File: src/rtl/mux16_rr_sched_pkg.sv
// Shared definitions for the 16-requester round-robin mux scheduler:
// FSM encodings and default sizing.
package mux16_rr_sched_pkg;

    typedef logic [0:0] sched_state_t;

    localparam sched_state_t ST_IDLE  = 1'b0;
    localparam sched_state_t ST_GRANT = 1'b1;

    localparam int N_DEF        = 16;
    localparam int SEL_W_DEF    = 4;
    localparam int MAX_HOLD_DEF = 15;

endpackage

File: src/rtl/mux16_rr_sched_pick.sv
// Combinational round-robin pick: first set request at or above last+1,
// wrapping past N-1 back to 0.
module rr_pick16
    import mux16_rr_sched_pkg::*;
#(
    parameter int N     = N_DEF,
    parameter int SEL_W = SEL_W_DEF
) (
    input  logic [N-1:0]     req,
    input  logic [SEL_W-1:0] last,
    output logic             any,
    output logic [SEL_W-1:0] idx
);

    localparam logic [SEL_W:0] N_W    = (SEL_W+1)'(N);
    localparam logic [SEL_W:0] LAST_W = (SEL_W+1)'(N - 1);

    logic [SEL_W:0]   start_s;
    logic [2*N-1:0]   rot_s;
    logic [N-1:0]     rot_low_s;
    logic [SEL_W:0]   off_s;
    logic [SEL_W:0]   sum_s;
    logic             found_s;

    // Rotate so the search start lands at bit 0, priority-encode, then undo the rotation.
    always_comb begin
        any       = |req;
        start_s   = '0;
        rot_s     = '0;
        rot_low_s = '0;
        off_s     = '0;
        sum_s     = '0;
        found_s   = 1'b0;
        idx       = '0;

        if ({1'b0, last} >= LAST_W) begin
            start_s = '0;
        end else begin
            start_s = {1'b0, last} + (SEL_W+1)'(1);
        end

        rot_s     = {req, req} >> start_s;
        rot_low_s = rot_s[N-1:0];

        for (int i = 0; i < N; i++) begin
            if (!found_s && rot_low_s[i]) begin
                off_s   = (SEL_W+1)'(i);
                found_s = 1'b1;
            end else begin
                found_s = found_s;
            end
        end

        sum_s = start_s + off_s;
        if (sum_s >= N_W) begin
            sum_s = sum_s - N_W;
        end else begin
            sum_s = sum_s;
        end
        idx = sum_s[SEL_W-1:0];
    end

endmodule

File: src/rtl/mux16_rr_sched.sv
// Round-robin scheduler driving the select of a 16:1 mux; holds a grant
// until done, withdrawal or hold timeout, with one idle cycle between grants.
module mux16_rr_sched
    import mux16_rr_sched_pkg::*;
#(
    parameter int N        = N_DEF,
    parameter int SEL_W    = SEL_W_DEF,
    parameter int MAX_HOLD = MAX_HOLD_DEF
) (
    input  logic             clk,
    input  logic             rst,
    input  logic [N-1:0]     req,
    input  logic             done,
    output logic [SEL_W-1:0] sel,
    output logic             gnt_valid,
    output logic [N-1:0]     gnt,
    output logic             timeout
);

    localparam int CNT_W = (MAX_HOLD > 1) ? $clog2(MAX_HOLD) : 1;
    localparam logic [CNT_W-1:0] HOLD_LAST = (MAX_HOLD > 0) ? CNT_W'(MAX_HOLD - 1) : '0;
    localparam logic [N-1:0]     ONE_HOT0  = N'(1);

    sched_state_t      state_r, state_nxt_s;
    logic [SEL_W-1:0]  sel_r, sel_nxt_s;
    logic [SEL_W-1:0]  last_r, last_nxt_s;
    logic [N-1:0]      gnt_r, gnt_nxt_s;
    logic              gv_r, gv_nxt_s;
    logic              to_r, to_nxt_s;
    logic [CNT_W-1:0]  cnt_r, cnt_nxt_s;
    logic              pick_any_s;
    logic [SEL_W-1:0]  pick_idx_s;
    logic              release_s;
    logic              expire_s;

    rr_pick16 #(
        .N     (N),
        .SEL_W (SEL_W)
    ) u_pick (
        .req  (req),
        .last (last_r),
        .any  (pick_any_s),
        .idx  (pick_idx_s)
    );

    assign release_s = done || !req[sel_r];
    assign expire_s  = (MAX_HOLD != 0) && (cnt_r == HOLD_LAST);

    // Next-state logic: arbitrate in IDLE, watch release conditions in GRANT.
    always_comb begin
        state_nxt_s = state_r;
        sel_nxt_s   = sel_r;
        last_nxt_s  = last_r;
        gnt_nxt_s   = gnt_r;
        gv_nxt_s    = gv_r;
        cnt_nxt_s   = cnt_r;
        to_nxt_s    = 1'b0;

        case (state_r)
            ST_IDLE: begin
                if (pick_any_s) begin
                    state_nxt_s = ST_GRANT;
                    sel_nxt_s   = pick_idx_s;
                    last_nxt_s  = pick_idx_s;
                    gnt_nxt_s   = ONE_HOT0 << pick_idx_s;
                    gv_nxt_s    = 1'b1;
                    cnt_nxt_s   = '0;
                end else begin
                    gnt_nxt_s = '0;
                    gv_nxt_s  = 1'b0;
                end
            end
            ST_GRANT: begin
                if (release_s) begin
                    state_nxt_s = ST_IDLE;
                    gnt_nxt_s   = '0;
                    gv_nxt_s    = 1'b0;
                end else if (expire_s) begin
                    state_nxt_s = ST_IDLE;
                    gnt_nxt_s   = '0;
                    gv_nxt_s    = 1'b0;
                    to_nxt_s    = 1'b1;
                end else begin
                    cnt_nxt_s = cnt_r + CNT_W'(1);
                end
            end
            default: begin
                state_nxt_s = ST_IDLE;
                gnt_nxt_s   = '0;
                gv_nxt_s    = 1'b0;
            end
        endcase
    end

    // State and output registers; last starts at N-1 so the first search begins at 0.
    always_ff @(posedge clk or posedge rst) begin
        if (rst) begin
            state_r <= ST_IDLE;
            sel_r   <= '0;
            last_r  <= SEL_W'(N - 1);
            gnt_r   <= '0;
            gv_r    <= 1'b0;
            to_r    <= 1'b0;
            cnt_r   <= '0;
        end else begin
            state_r <= state_nxt_s;
            sel_r   <= sel_nxt_s;
            last_r  <= last_nxt_s;
            gnt_r   <= gnt_nxt_s;
            gv_r    <= gv_nxt_s;
            to_r    <= to_nxt_s;
            cnt_r   <= cnt_nxt_s;
        end
    end

    assign sel       = sel_r;
    assign gnt       = gnt_r;
    assign gnt_valid = gv_r;
    assign timeout   = to_r;

endmodule

File: config.mk
export PLATFORM = ihp-sg13g2
export DESIGN_NAME = mux16_rr_sched
export DESIGN_NICKNAME = d
export VERILOG_FILES = /design/src/rtl/mux16_rr_sched_pkg.sv /design/src/rtl/mux16_rr_sched_pick.sv /design/src/rtl/mux16_rr_sched.sv
export SDC_FILE = /design/constraint.sdc
export NUM_CORES = 1
export LEC_CHECK = 0
export BUFFER_PORTS_ARGS = -buffer_cell sg13g2_buf_2
export CAP_MARGIN = 10
export CORE_MARGIN = 20
export CORE_UTILIZATION = 36
export CTS_CLUSTER_DIAMETER = 200
export DETAILED_ROUTE_END_ITERATION = 7
export HOLD_SLACK_MARGIN = 0.12
export MAX_ROUTING_LAYER = Metal4
export REMOVE_ABC_BUFFERS = 1
export SLEW_MARGIN = 40
export SYNTH_ARGS = -nofsm -noshare
export SYNTH_HDL_FRONTEND = slang
export SYNTH_SLANG_ARGS = --single-unit
File: constraint.sdc
create_clock -name clk -period 3.4 [get_ports clk]
set_input_delay 0.34 -clock clk [delete_from_list [all_inputs] [get_ports clk]]
set_output_delay 0.34 -clock clk [all_outputs]
set_load 0.02 [all_outputs]
## Word level (Yosys, flattened, before mapping)

Cells that the tools add are included.

- $add $sub $neg: 4
- Magnitude comparators: 3
- Equal/unequal tests: 5
- Shift-type cells: 2
- Mux-type cells: 52
- Bitwise operators: 1
- Reductions and logical operators: 35

Operators by type and width:

| operator | count |
|---|---|
| $mux 16 | 3 |
| $mux 4 | 12 |
| $pmux 16 s2 | 1 |
| $shr 32x5->16 | 1 |
| $mux 1 | 25 |
| $logic_not 1->1 | 16 |
| $reduce_or 16->1 | 1 |
| $shl 1x4->16 const A | 1 |
| $logic_and 1x1->1 | 15 |
| $mux 3 | 4 |
| $pmux 4 s2 | 1 |
| $ne 2x2->1 const B | 3 |
| $add 4x1->5 const B | 1 |
| $add 5x4->5 | 1 |
| $ge 5x5->1 const B | 1 |
| $lt 4x5->1 const B | 1 |
| $mux 5 | 1 |
| $add 4x1->4 const B | 1 |
| $bmux 1 s4 | 1 |
| $eq 4x4->1 const B | 1 |
| $ge 4x4->1 const B | 1 |
| $mux 2 | 2 |
| $pmux 1 s2 | 2 |
| $sub 4x1->4 const B | 1 |
| 5 further kinds | 5 |

- Register bits after elaboration: 31
- Output and inout port bits: 22

## Logic depth before layout (Yosys ltp)

Gate-level depths: netlist of the first run.

- Depth after elaboration: 55
- Depth in mapped cells: 15
- Mapped depth without buffers: 11

## Modules after synthesis

From an unflattened synthesis of the first run, not the netlist that was laid out.

- Cell total of the unflattened synthesis: 266
- Area, all modules: 4,839.0 sq um

By module, submodules not included:

| module | times used | cells each | area each (sq um) | seq. area each (sq um) |
|---|---|---|---|---|
| mux16_rr_sched | 1 | 147 | 2,632.7 | 1,518.7 |
| rr_pick16 | 1 | 119 | 2,206.3 | 0.0 |

## Worst setup path before layout of the first run

No wires, ideal clock.

- Path kind: flip-flop to flip-flop
- From: register last_r[1]
- To: register gnt_r[1], in the netlist gnt[1]
- Setup time: 0.118 ns
- Data arrival time: 2.217 ns
- Data required time: 3.282 ns
- Slack: 1.066 ns
- Cell stages (with the launch flop): 16
- Clock period less this slack: 2.334 ns
- Cell sequence: dfrbpq_1 > buf_8 > or3_1 > xnor2_1 > buf_4 > mux4_1 > nor4_2 > and3_1 > buf_8 > nand3_1 > and2_1 > buf_4 > xnor2_1 > mux2_1 > and4_1 > a21o_1

- Cells in the longest elaborated chain, start to end: 55

RTL lines:

| what | RTL line | RTL |
|---|---|---|
| from (decl) | mux16_rr_sched.sv:26 | `logic [SEL_W-1:0] last_r, last_nxt_s;` |
| from (signal assigned) | mux16_rr_sched.sv:100 | `last_r <= SEL_W'(N - 1);` |
| from (signal assigned) | mux16_rr_sched.sv:108 | `last_r <= last_nxt_s;` |
| $add 4x1->5 / $ge 4x4->1 (equally long branches) | mux16_rr_sched_pick.sv:39, mux16_rr_sched_pick.sv:36 |  |
| $mux 5 * | mux16_rr_sched_pick.sv:36 | `if ({1'b0, last} >= LAST_W) begin` |
| $shr 32x5->16 | mux16_rr_sched_pick.sv:42 | `rot_s = {req, req} >> start_s;` |
| $mux 1 | mux16_rr_sched_pick.sv:46 | `if (!found_s && rot_low_s[i]) begin` |
| $logic_not 1->1 | mux16_rr_sched_pick.sv:46 |  |
| $logic_and 1x1->1 | mux16_rr_sched_pick.sv:46 |  |
| $mux 1 | mux16_rr_sched_pick.sv:46 |  |
| $logic_not 1->1 | mux16_rr_sched_pick.sv:46 |  |
| [39 not listed] | n/a |  |
| $logic_and 1x1->1 | mux16_rr_sched_pick.sv:46 |  |
| $mux 4 | mux16_rr_sched_pick.sv:46 |  |
| $add 5x4->5 * | mux16_rr_sched_pick.sv:54 | `sum_s = start_s + off_s;` |
| $sub 4x1->4 / $ge 5x5->1 (equally long branches) | mux16_rr_sched_pick.sv:56, mux16_rr_sched_pick.sv:55 |  |
| $mux 4 * | mux16_rr_sched_pick.sv:55 | `if (sum_s >= N_W) begin` |
| $shl 1x4->16 * | mux16_rr_sched.sv:65 | `gnt_nxt_s = ONE_HOT0 << pick_idx_s;` |
| $mux 16 * | mux16_rr_sched.sv:61 | `if (pick_any_s) begin` |
| $pmux 16 s2 * | mux16_rr_sched.sv:59 | `case (state_r)` |
| to (signal assigned) | mux16_rr_sched.sv:109 | `gnt_r <= gnt_nxt_s;` |
| to (decl) | mux16_rr_sched.sv:27 | `logic [N-1:0] gnt_r, gnt_nxt_s;` |

Mark *: on every way between the ends. The rest lies on a longest branch, timed or not.
A chain may end at the register's enable or synchronous reset.

## Worst setup path after layout of the first run

- From: register last_r[1]
- To: register gnt_r[8], in the netlist gnt[8]

Same word-level chain as after synthesis.

==> results of run 1 <==
==> stage by stage <==
step,area [sq um],hold slack (ns),setup TNS (ns)
after floorplan,5200,0.294,-1.14
after global placement,5760,0.275,0
after detailed placement,5760,0.278,0
after CTS,5900,0.289,0
after global routing,5920,0.301,0
final,5920,0.284,0
==> cells in the final DEF, fill, tap and decap left out, types with 2 or more instances in the layout <==
| cell type | Yosys | layout |
|---|---|---|
| mux4_1 | 37 | 37 |
| nand2_1 | 33 | 33 |
| and2_1 | 7 | 7 |
| buf_4 | 3 | 9 |
| a22oi_1 | 4 | 4 |
| buf_2 | 5 | 41 |
| nor4_2 | 3 | 3 |
| a21o_1 | 6 | 6 |
| dfrbpq_1 | 31 | 31 |
| nor4_1 | 11 | 11 |
| or3_1 | 5 | 5 |
| inv_1 | 20 | 21 |
| nand2b_1 | 2 | 2 |
| o21ai_1 | 26 | 26 |
| and4_1 | 2 | 2 |
| nor2b_1 | 9 | 9 |
| nand3_1 | 12 | 12 |
| or2_1 | 6 | 6 |
| and3_1 | 4 | 4 |
| a21oi_1 | 2 | 2 |
| nor3_1 | 10 | 10 |
| a221oi_1 | 4 | 4 |
| nand4_1 | 15 | 15 |
| nand3b_1 | 5 | 5 |
| xnor2_1 | 15 | 15 |
| buf_1 | 10 | 29 |
| nor2_1 | 13 | 13 |
| mux2_1 | 7 | 7 |
==> flip-flops by register name, indices dropped and copies added, names as in the netlist <==
name / flops
last_r: 4
timeout: 1
gnt: 16
gnt_valid: 1
sel: 4
state_r: 1
cnt_r: 4
==> area by class of cell <==
class	instances	area, sq um
Clock buffer	9	131
Clock inverter	1	5.44
Fill cell	950	9060
Inverter	20	109
Multi-Input combinational cell	244	3570
Sequential cell	31	1520
Timing Repair Buffer	70	582
==> worst min-delay path: stages, from the launching register on <==
cell and delay (ns):
dfrbpq_1 0.18, nand2_1 0.04, o21ai_1 0.04
==> layer usage <==
| metal | track usage, % | up-vias |
|---|---|---|
| Metal5 | - | - |
| Metal4 | 0 | 0 |
| Metal3 | 9.70 | 60 |
| Metal2 | 13.2 | 1282 |
| Metal1 | - | 1376 |
==> worst min path at each step <==
stage | start | endpoint | slack (ns) | cells after the start
after floorplan | state_r | cnt_r[3] | 0.29 | 2
after global placement | gnt[7] | gnt[7] | 0.28 | 2
after detailed placement | gnt[12] | gnt[12] | 0.28 | 2
after CTS | gnt[12] | gnt[12] | 0.29 | 2
after global routing | gnt[13] | gnt[13] | 0.30 | 2
final | gnt[14] | gnt[14] | 0.28 | 2
==> cells by family after synthesis <==
group,share of synthesized area (%)
simple gates,24.5
buf+inv,8.27
mux,27.7
compound gates,8.04
flops,27.4
xor+xnor,4.18
==> flow_summary_export.csv, run 1 <==
group,metric,value,unit
sta,drv_fanout,0,
sta,period_share,91.1,%
worst_setup_path,path_class,"flip-flop to flip-flop",
sta,slew_violations,0,
detailed_routing,drtIter0Drc,143,
detailed_routing,firstDrtPassIters,4,
worst_setup_path,cpMostUsedCell,"buf_1",
layout,layout.nets,395,
yosys,synth_cell_type_count,35,
global_route,grt_usage,7.83,%
worst_setup_path,r2r_cells,14,
yosys,synth_area_per_cell,17.3,sq um
yosys,synth.top_cells.by_count,"mux4_1, nand2_1, dfrbpq_1, o21ai_1, inv_1",
floorplan,die_h,164,um
sta,period_needed,3.10,ns
floorplan,initial_core_util,37.1,%
yosys,synthTopCellsByArea,"dfrbpq_1, mux4_1, nand2_1",
worst_setup_path,cp_data_arrival_time,3.19,ns
worst_setup_path,cpPeakStageDelay,0.30,ns
floorplan,die_area,27000,sq um
worst_setup_path,critPathRequiredTime,3.49,ns
worst_setup_path,startpoint,"last_r[1]",
run,drv_cap,0,
clock_network,postCtsSetupRepairBufs,0,
worst_setup_path,path_buf_inv,4,
clock_network,numCtsBuffers,9,
layout,antenna_cells,0,
yosys,yosysTopAreaCellShare,27.4,%
sta,layout_setup_ws,0.304,ns
place,place_inst,362,
clock_network,clk_path_buf_depth,2,
floorplan,die_x,164,um
detailed_routing,wl,11100,um
worst_setup_path,crit_path_end,"gnt[8]",
min_path,hold_class,"flip-flop to flip-flop",
run_status,outcome,"complete, no violations",
clock_network,cts_resized,0,
global_route,antenna_found_initial,0,
sta,setup_violations,0,
detailed_routing,metal3_length,5210,um
layout,fin_cells,375,
detailed_routing,wl_metal2,5670,um
global_route,grt_pass1_vias,2807,
detailed_routing,detail_route.vias_per_cell,7.25,
worst_setup_path,r2r-end,"gnt[8]",
worst_setup_path,timing.rr.start,"last_r[1]",
sta,worst_pin_slew,0.540,ns
detailed_routing,ant_nets,0,
place,io_buffers,40,
worst_setup_path,start_kind,"flip-flop",
detailed_routing,wl_per_cell,29.6,um
yosys,yosysWarnings,1,
worst_setup_path,cp_top_family,"simple AND/OR/NAND/NOR gates",
worst_setup_path,crit_slowest_cell,"buf_1",
clock_network,clock_latency,0.22,ns
sta,relSlewSlack,78.5,%
yosys,ys_seq_elements,31,
yosys,netlist_instances,321,
yosys,syn_area,5550,sq um
clock_network,path_clk_slew,0.04,ns
place,post-dp-hpwl,8780,um
place,gp_congestion,0.677,
sta,rsz0062_at_grt,"false",
worst_setup_path,cp.depth,14,
layout,final_core_util,39.5,%
global_route,grt_remaining_overflow,0,
yosys,yosysTopAreaCell,"dfrbpq_1",
layout,drive_gt1_share,15.2,%
global_route,grt_pass1_wl,17700,um
worst_setup_path,ff2ff_setup_slack,0.30,ns
floorplan,boundaryPins,41,
worst_setup_path,crit_path_end_kind,"flip-flop",
detailed_routing,top_layer_used,"Metal4",
yosys,synth.most_common_cell,"mux4_1",
floorplan,row_count,32,
sta,finClkSkew,0.00272,ns
detailed_routing,drc,0,
clock_network,cts_sinks,31,
clock_network,cts_root_buf,"buf_4",
detailed_routing,wl_metal4,219,um
sta,hold_viol,0,
clock_network,cts_tree,"built",
place,dp_slack,0.269,ns
layout,syn_to_final_growth,6.63,%
yosys,synthFlopType,"dfrbpq_1",
floorplan,taps,0,
yosys,synth-seq-area-share,27.4,%
worst_setup_path,crit_path_max_fanout,8,
detailed_routing,num_vias,2718,
clock_network,holdBufCountCts,0,
worst_setup_path,path_cells,"buf_1, buf_1, buf_1, mux4_1, mux4_1, nor4_2, and3_1, nand3_1, and2_1, xnor2_1, buf_1, nand3b_1, or3_1, nand3_1",
clock_network,htree_num_levels,3,
sta,fmax,323,MHz
floorplan,core,15000,sq um
global_route,grt_max_degree,9,
Power of run 1 is not shown: default switching activity piles up to over one toggle a cycle in this logic, so the estimate is an artifact.
==> inputs of run 2 (changes only) <==
==> constraint.sdc (replaced) <==
create_clock -name clk -period 2.6 [get_ports clk]
set_input_delay 0.26 -clock clk [delete_from_list [all_inputs] [get_ports clk]]
set_output_delay 0.26 -clock clk [all_outputs]
set_load 0.02 [all_outputs]
==> run 2 against run 1 <==
  * Global-route usage rose by 0.54 points
  * Via count rose by 5.4%
  * Utilization rose by 3.4 points
  * Sequential cell count did not move
  * Final cell count rose by 12%
==> flow_summary_export.csv, run 2 (synthesized netlist as in run 1, its figures left out) <==
group,metric,value,unit
floorplan,initial_core_util,37.1,%
place,post-dp-hpwl,9350,um
floorplan,boundaryPins,41,
layout,multi_input_area,3650,sq um
run_status,outcome,"complete, no violations",
global_route,grt_pass1_wl,18400,um
worst_setup_path,crit_path_max_fanout,7,
worst_setup_path,path_cells,"buf_4, buf_4, mux4_1, buf_1, mux4_1, nor4_2, nor2b_2, o21ai_1, buf_2, buf_1, xnor2_1, or3_1, buf_1, and2_1, mux2_1",
detailed_routing,metal3_length,5380,um
detailed_routing,detail_route.vias_per_cell,6.82,
worst_setup_path,crit_path_end_kind,"flip-flop",
sta,worst_pin_slew,0.303,ns
detailed_routing,wl_metal4,470,um
layout,syn_to_final_growth,15.9,%
floorplan,core,15000,sq um
sta,period_share,95.8,%
worst_setup_path,path_buf_inv,6,
detailed_routing,wl,12100,um
global_route,grt_pass1_vias,2858,
global_route,antenna_found_initial,0,
global_route,grt_usage,8.38,%
global_route,grt.busiest_layer,"Metal2",
place,place_inst,386,
global_route,grt_remaining_overflow,0,
floorplan,die_x,164,um
worst_setup_path,critPathRequiredTime,2.71,ns
worst_setup_path,timing.rr.start,"last_r[0]",
detailed_routing,wl_per_cell,28.7,um
worst_setup_path,start_kind,"flip-flop",
clock_network,clock_latency,0.23,ns
clock_network,holdBufCountCts,0,
sta,hold_viol,0,
worst_setup_path,startpoint,"last_r[0]",
min_path,min_from,"done",
clock_network,numCtsBuffers,9,
sta,fmax,401,MHz
sta,layout_setup_ws,0.109,ns
sta,drv_fanout,0,
sta,period_needed,2.49,ns
layout,register_area,1520,sq um
worst_setup_path,cp_data_arrival_time,2.60,ns
floorplan,die_h,164,um
clock_network,htree_num_levels,3,
place,dp_slack,-0.0733,ns
clock_network,cts_root_buf,"buf_4",
global_route,metal3_usage,9.61,%
worst_setup_path,crit_slowest_cell,"mux4_1",
sta,slew_violations,0,
clock_network,cts_tree,"built",
place,io_buffers,40,
worst_setup_path,cpMostUsedCell,"buf_1",
worst_setup_path,cp_top_family,"multiplexers",
sta,finClkSkew,0.00376,ns
detailed_routing,wl_metal2,6220,um
clock_network,clk_path_buf_depth,2,
detailed_routing,num_vias,2866,
place,gp_congestion,0.688,
detailed_routing,firstDrtPassIters,4,
clock_network,path_clk_slew,0.04,ns
layout,num-fill-cells,917,
floorplan,die_area,27000,sq um
layout,largest_reg_flops,16,
run,drv_cap,0,
worst_setup_path,path_class,"flip-flop to flip-flop",
clock_network,cts_sinks,31,
floorplan,row_count,32,
sta,setup_violations,0,
layout,mostFrequentLayoutCells,"buf_1, buf_2, mux4_1, nand2_1, dfrbpq_1",
min_path,hold_class,"primary input to flip-flop",
detailed_routing,drtIter0Drc,126,
global_route,grt_max_degree,9,
global_route,metal2_usage,15.1,%
detailed_routing,ant_nets,0,
layout,drive_gt1_share,20.7,%
detailed_routing,drc,0,
layout,antenna_cells,0,
floorplan,taps,0,
worst_setup_path,cpPeakStageDelay,0.29,ns
sta,relSlewSlack,87.9,%
layout,final_core_util,43.0,%
layout,final_common_cell,"buf_1",
layout,layout.nets,440,
global_route,use_metal4,0.0171,%
layout,fin_cells,420,
-- run 2: cell count changes in the layout (fill, tap and decap cells not counted), moves of 2 or more --
cell	change
buf_8	+4
nor3_1	-5
nor4_2	+3
nor3_2	+5
and3_2	+2
and3_1	-2
buf_4	+4
buf_2	+9
nor4_1	-3
buf_1	+28
-- run 2: layout make-up --
cell class / instances / area share, %
Clock buffer: 9 / 2.03
Clock inverter: 1 / 0.0846
Inverter: 20 / 1.69
Multi-Input combinational cell: 244 / 56.7
Sequential cell: 31 / 23.6
Timing Repair Buffer: 115 / 15.8
-- run 2: timing repair --
action                     CTS  global route
resized for setup            2            21
pin swaps                    3            14
gates cloned                 0             0
setup buffers                4            21
setup endpoints to repair   13            19
-- run 2: layer usage --
metal / vias up / share of wire, %
Metal5: - / 0
Metal1: 1474 / -
Metal3: 80 / 45
Metal4: 0 / 3.9
Metal2: 1312 / 51
-- run 2: worst paths after layout --
check / end / slack, ns / cells after the start
setup / recovery: last_r[2] / 0.11 / 15
hold / removal: timeout / 0.23 / 3
setup reg to reg: last_r[2] / 0.11 / 15
hold reg to reg: gnt[14] / 0.28 / 2
max in group asynchronous: gnt[6] / 1.79 / 4
min in group asynchronous: gnt[1] / 0.28 / 2
-- run 2: per-stage QoR --
step	cell area [sq um]	setup TNS, ns	hold WS, ns
after detailed placement	5990	-0.471	0.277
after CTS	6170	0	0.216
after global placement	5990	-0.0348	0.274
after floorplan	5200	-18.83	0.294
after global routing	6430	-0.0400	0.213
final	6430	0	0.228
-- run 2: worst min-delay path, stage by stage --
cell and delay (ns):
buf_2 0.05, nand3b_1 0.08, nor2_1 0.04
Power of run 2 is left out for the same reason.
==> inputs of run 3 (changes only) <==
--- a/config.mk
+++ b/config.mk
@@ -7,12 +7,14 @@
 export LEC_CHECK = 0
 export BUFFER_PORTS_ARGS = -buffer_cell sg13g2_buf_2
 export CAP_MARGIN = 10
-export CORE_MARGIN = 20
+export CELL_PAD_IN_SITES_DETAIL_PLACEMENT = 1
+export CELL_PAD_IN_SITES_GLOBAL_PLACEMENT = 1
 export CORE_UTILIZATION = 36
 export CTS_CLUSTER_DIAMETER = 200
 export DETAILED_ROUTE_END_ITERATION = 7
 export HOLD_SLACK_MARGIN = 0.12
 export MAX_ROUTING_LAYER = Metal4
+export PLACE_DENSITY_LB_ADDON = 0.1
 export REMOVE_ABC_BUFFERS = 1
 export SLEW_MARGIN = 40
 export SYNTH_ARGS = -nofsm -noshare
==> run 3 against run 2 <==
  * Final cell count shrank 0.48%
  * Sequential share of layout area grew 0.075 points
  * First-iteration DRC count grew 46%
  * Fmax is essentially flat
  * Hold slack gained 0.0039 ns
  * Routed wire length grew 7.9%
  * Cell area shrank 0.20%
  * Highest routed layer unchanged
==> flow_summary_export.csv, run 3 (synthesized netlist as in run 1, its figures left out) <==
group,metric,value,unit
worst_setup_path,critPathRequiredTime,2.70,ns
clock_network,path_clk_slew,0.04,ns
detailed_routing,num_vias,2849,
run,drv_cap,0,
layout,mostFrequentLayoutCells,"buf_1, buf_2, mux4_1, nand2_1, dfrbpq_1",
detailed_routing,wl,13000,um
global_route,grt_pass1_vias,2989,
worst_setup_path,crit_path_max_fanout,8,
sta,worst_pin_slew,0.318,ns
sta,drv_fanout,0,
floorplan,row_count,32,
layout,layout.nets,438,
place,postPlaceCellArea,6010,sq um
sta,layout_setup_ws,0.110,ns
clock_network,holdBufCountCts,0,
place,gp_congestion,0.653,
sta,fmax,402,MHz
detailed_routing,ant_nets,0,
detailed_routing,drtIter0Drc,184,
layout,fin_cells,418,
layout,num-fill-cells,1045,
floorplan,die_x,159,um
worst_setup_path,cp_data_arrival_time,2.59,ns
detailed_routing,drc,0,
layout,register_area,1520,sq um
sta,finClkSkew,0.00475,ns
global_route,grt_remaining_overflow,0,
layout,multi_input_area,3630,sq um
floorplan,die_area,25300,sq um
worst_setup_path,crit_path_end_kind,"flip-flop",
floorplan,taps,0,
sta,period_needed,2.49,ns
layout,final_common_cell,"buf_1",
sta,relSlewSlack,87.3,%
min_path,hold_class,"primary input to flip-flop",
sta,hold_viol,0,
detailed_routing,wl_per_cell,31.2,um
place,io_buffers,40,
place,dp_slack,-0.0309,ns
global_route,grt_pass1_wl,20000,um
clock_network,clk_path_buf_depth,2,
sta,slew_violations,0,
place,post-dp-hpwl,10100,um
clock_network,cts_root_buf,"buf_4",
floorplan,boundaryPins,41,
layout,final_cell_area,6420,sq um
worst_setup_path,start_kind,"flip-flop",
place,place_inst,384,
run_status,outcome,"complete, no violations",
clock_network,cts_tree,"built",
sta,period_share,95.8,%
clock_network,numCtsBuffers,9,
floorplan,core,15000,sq um
global_route,antenna_found_initial,0,
layout,drive_gt1_share,20.3,%
sta,setup_violations,0,
worst_setup_path,path_class,"flip-flop to flip-flop",
clock_network,clock_latency,0.22,ns
global_route,grt_max_degree,9,
global_route,grt_usage,9.40,%
floorplan,initial_core_util,37.1,%
floorplan,die_h,159,um
clock_network,htree_num_levels,3,
layout,antenna_cells,0,
detailed_routing,detail_route.vias_per_cell,6.82,
detailed_routing,firstDrtPassIters,4,
layout,syn_to_final_growth,15.7,%
sta,rsz0062_at_grt,"true",
layout,largest_reg_flops,16,
clock_network,cts_sinks,31,
sta,holdWs,0.232,ns
## run 3: final cells by class
type,count,share of cell area (%)
clock buffers,9,2.03
multi-input cells,244,56.6
repair buffers,113,15.9
flip-flops and latches,31,23.7
clock inverters,1,0.0848
inverters,20,1.70
## run 3: repair_timing
item                                   4_1_cts  5_1_grt
setup endpoints to repair                   11       21
resized for setup                            2       19
pin swaps                                    0       18
endpoints found under the hold margin        0        0
setup buffers                                0       24
## run 3: through the flow
stage	TNS (ns)	util [%]
after floorplan	-18.83	-
after global placement	0	40.2
after detailed placement	-0.136	40.2
after CTS	0	41.1
after global routing	-0.246	42.9
final	0	42.9
## run 3: layer usage
| layer | track usage, % | up-vias | routed length (um) |
|---|---|---|---|
| Metal5 | - | - | 0 |
| Metal4 | 0 | 0 | 229 |
| Metal3 | 11.0 | 48 | 5810 |
| Metal2 | 16.8 | 1338 | 6990 |
| Metal1 | - | 1463 | - |
## run 3: worst max-delay path, cell delays in order, from the launching register on
cell and delay [ns]:
dfrbpq_2 0.24, buf_8 0.12, buf_8 0.09, mux4_1 0.28, mux4_1 0.27, nor4_2 0.14, and3_2 0.22, nand3_1 0.13
and2_2 0.17, xnor2_1 0.15, buf_1 0.10, mux2_1 0.15, and4_1 0.20, a21o_1 0.12
## run 3: path summary, 6_finish.rpt
check / startpoint / end / slack, ns / cells after the start
max: last_r[0] / gnt[1] / 0.11 / 13
min: done / timeout / 0.23 / 3
max reg2reg: last_r[0] / gnt[1] / 0.11 / 13
min reg2reg: gnt[12] / gnt[12] / 0.28 / 2
min in group asynchronous: rst / gnt[7] / 0.36 / 2
max in group asynchronous: rst / timeout / 1.72 / 4
Power of run 3 is left out for the same reason.
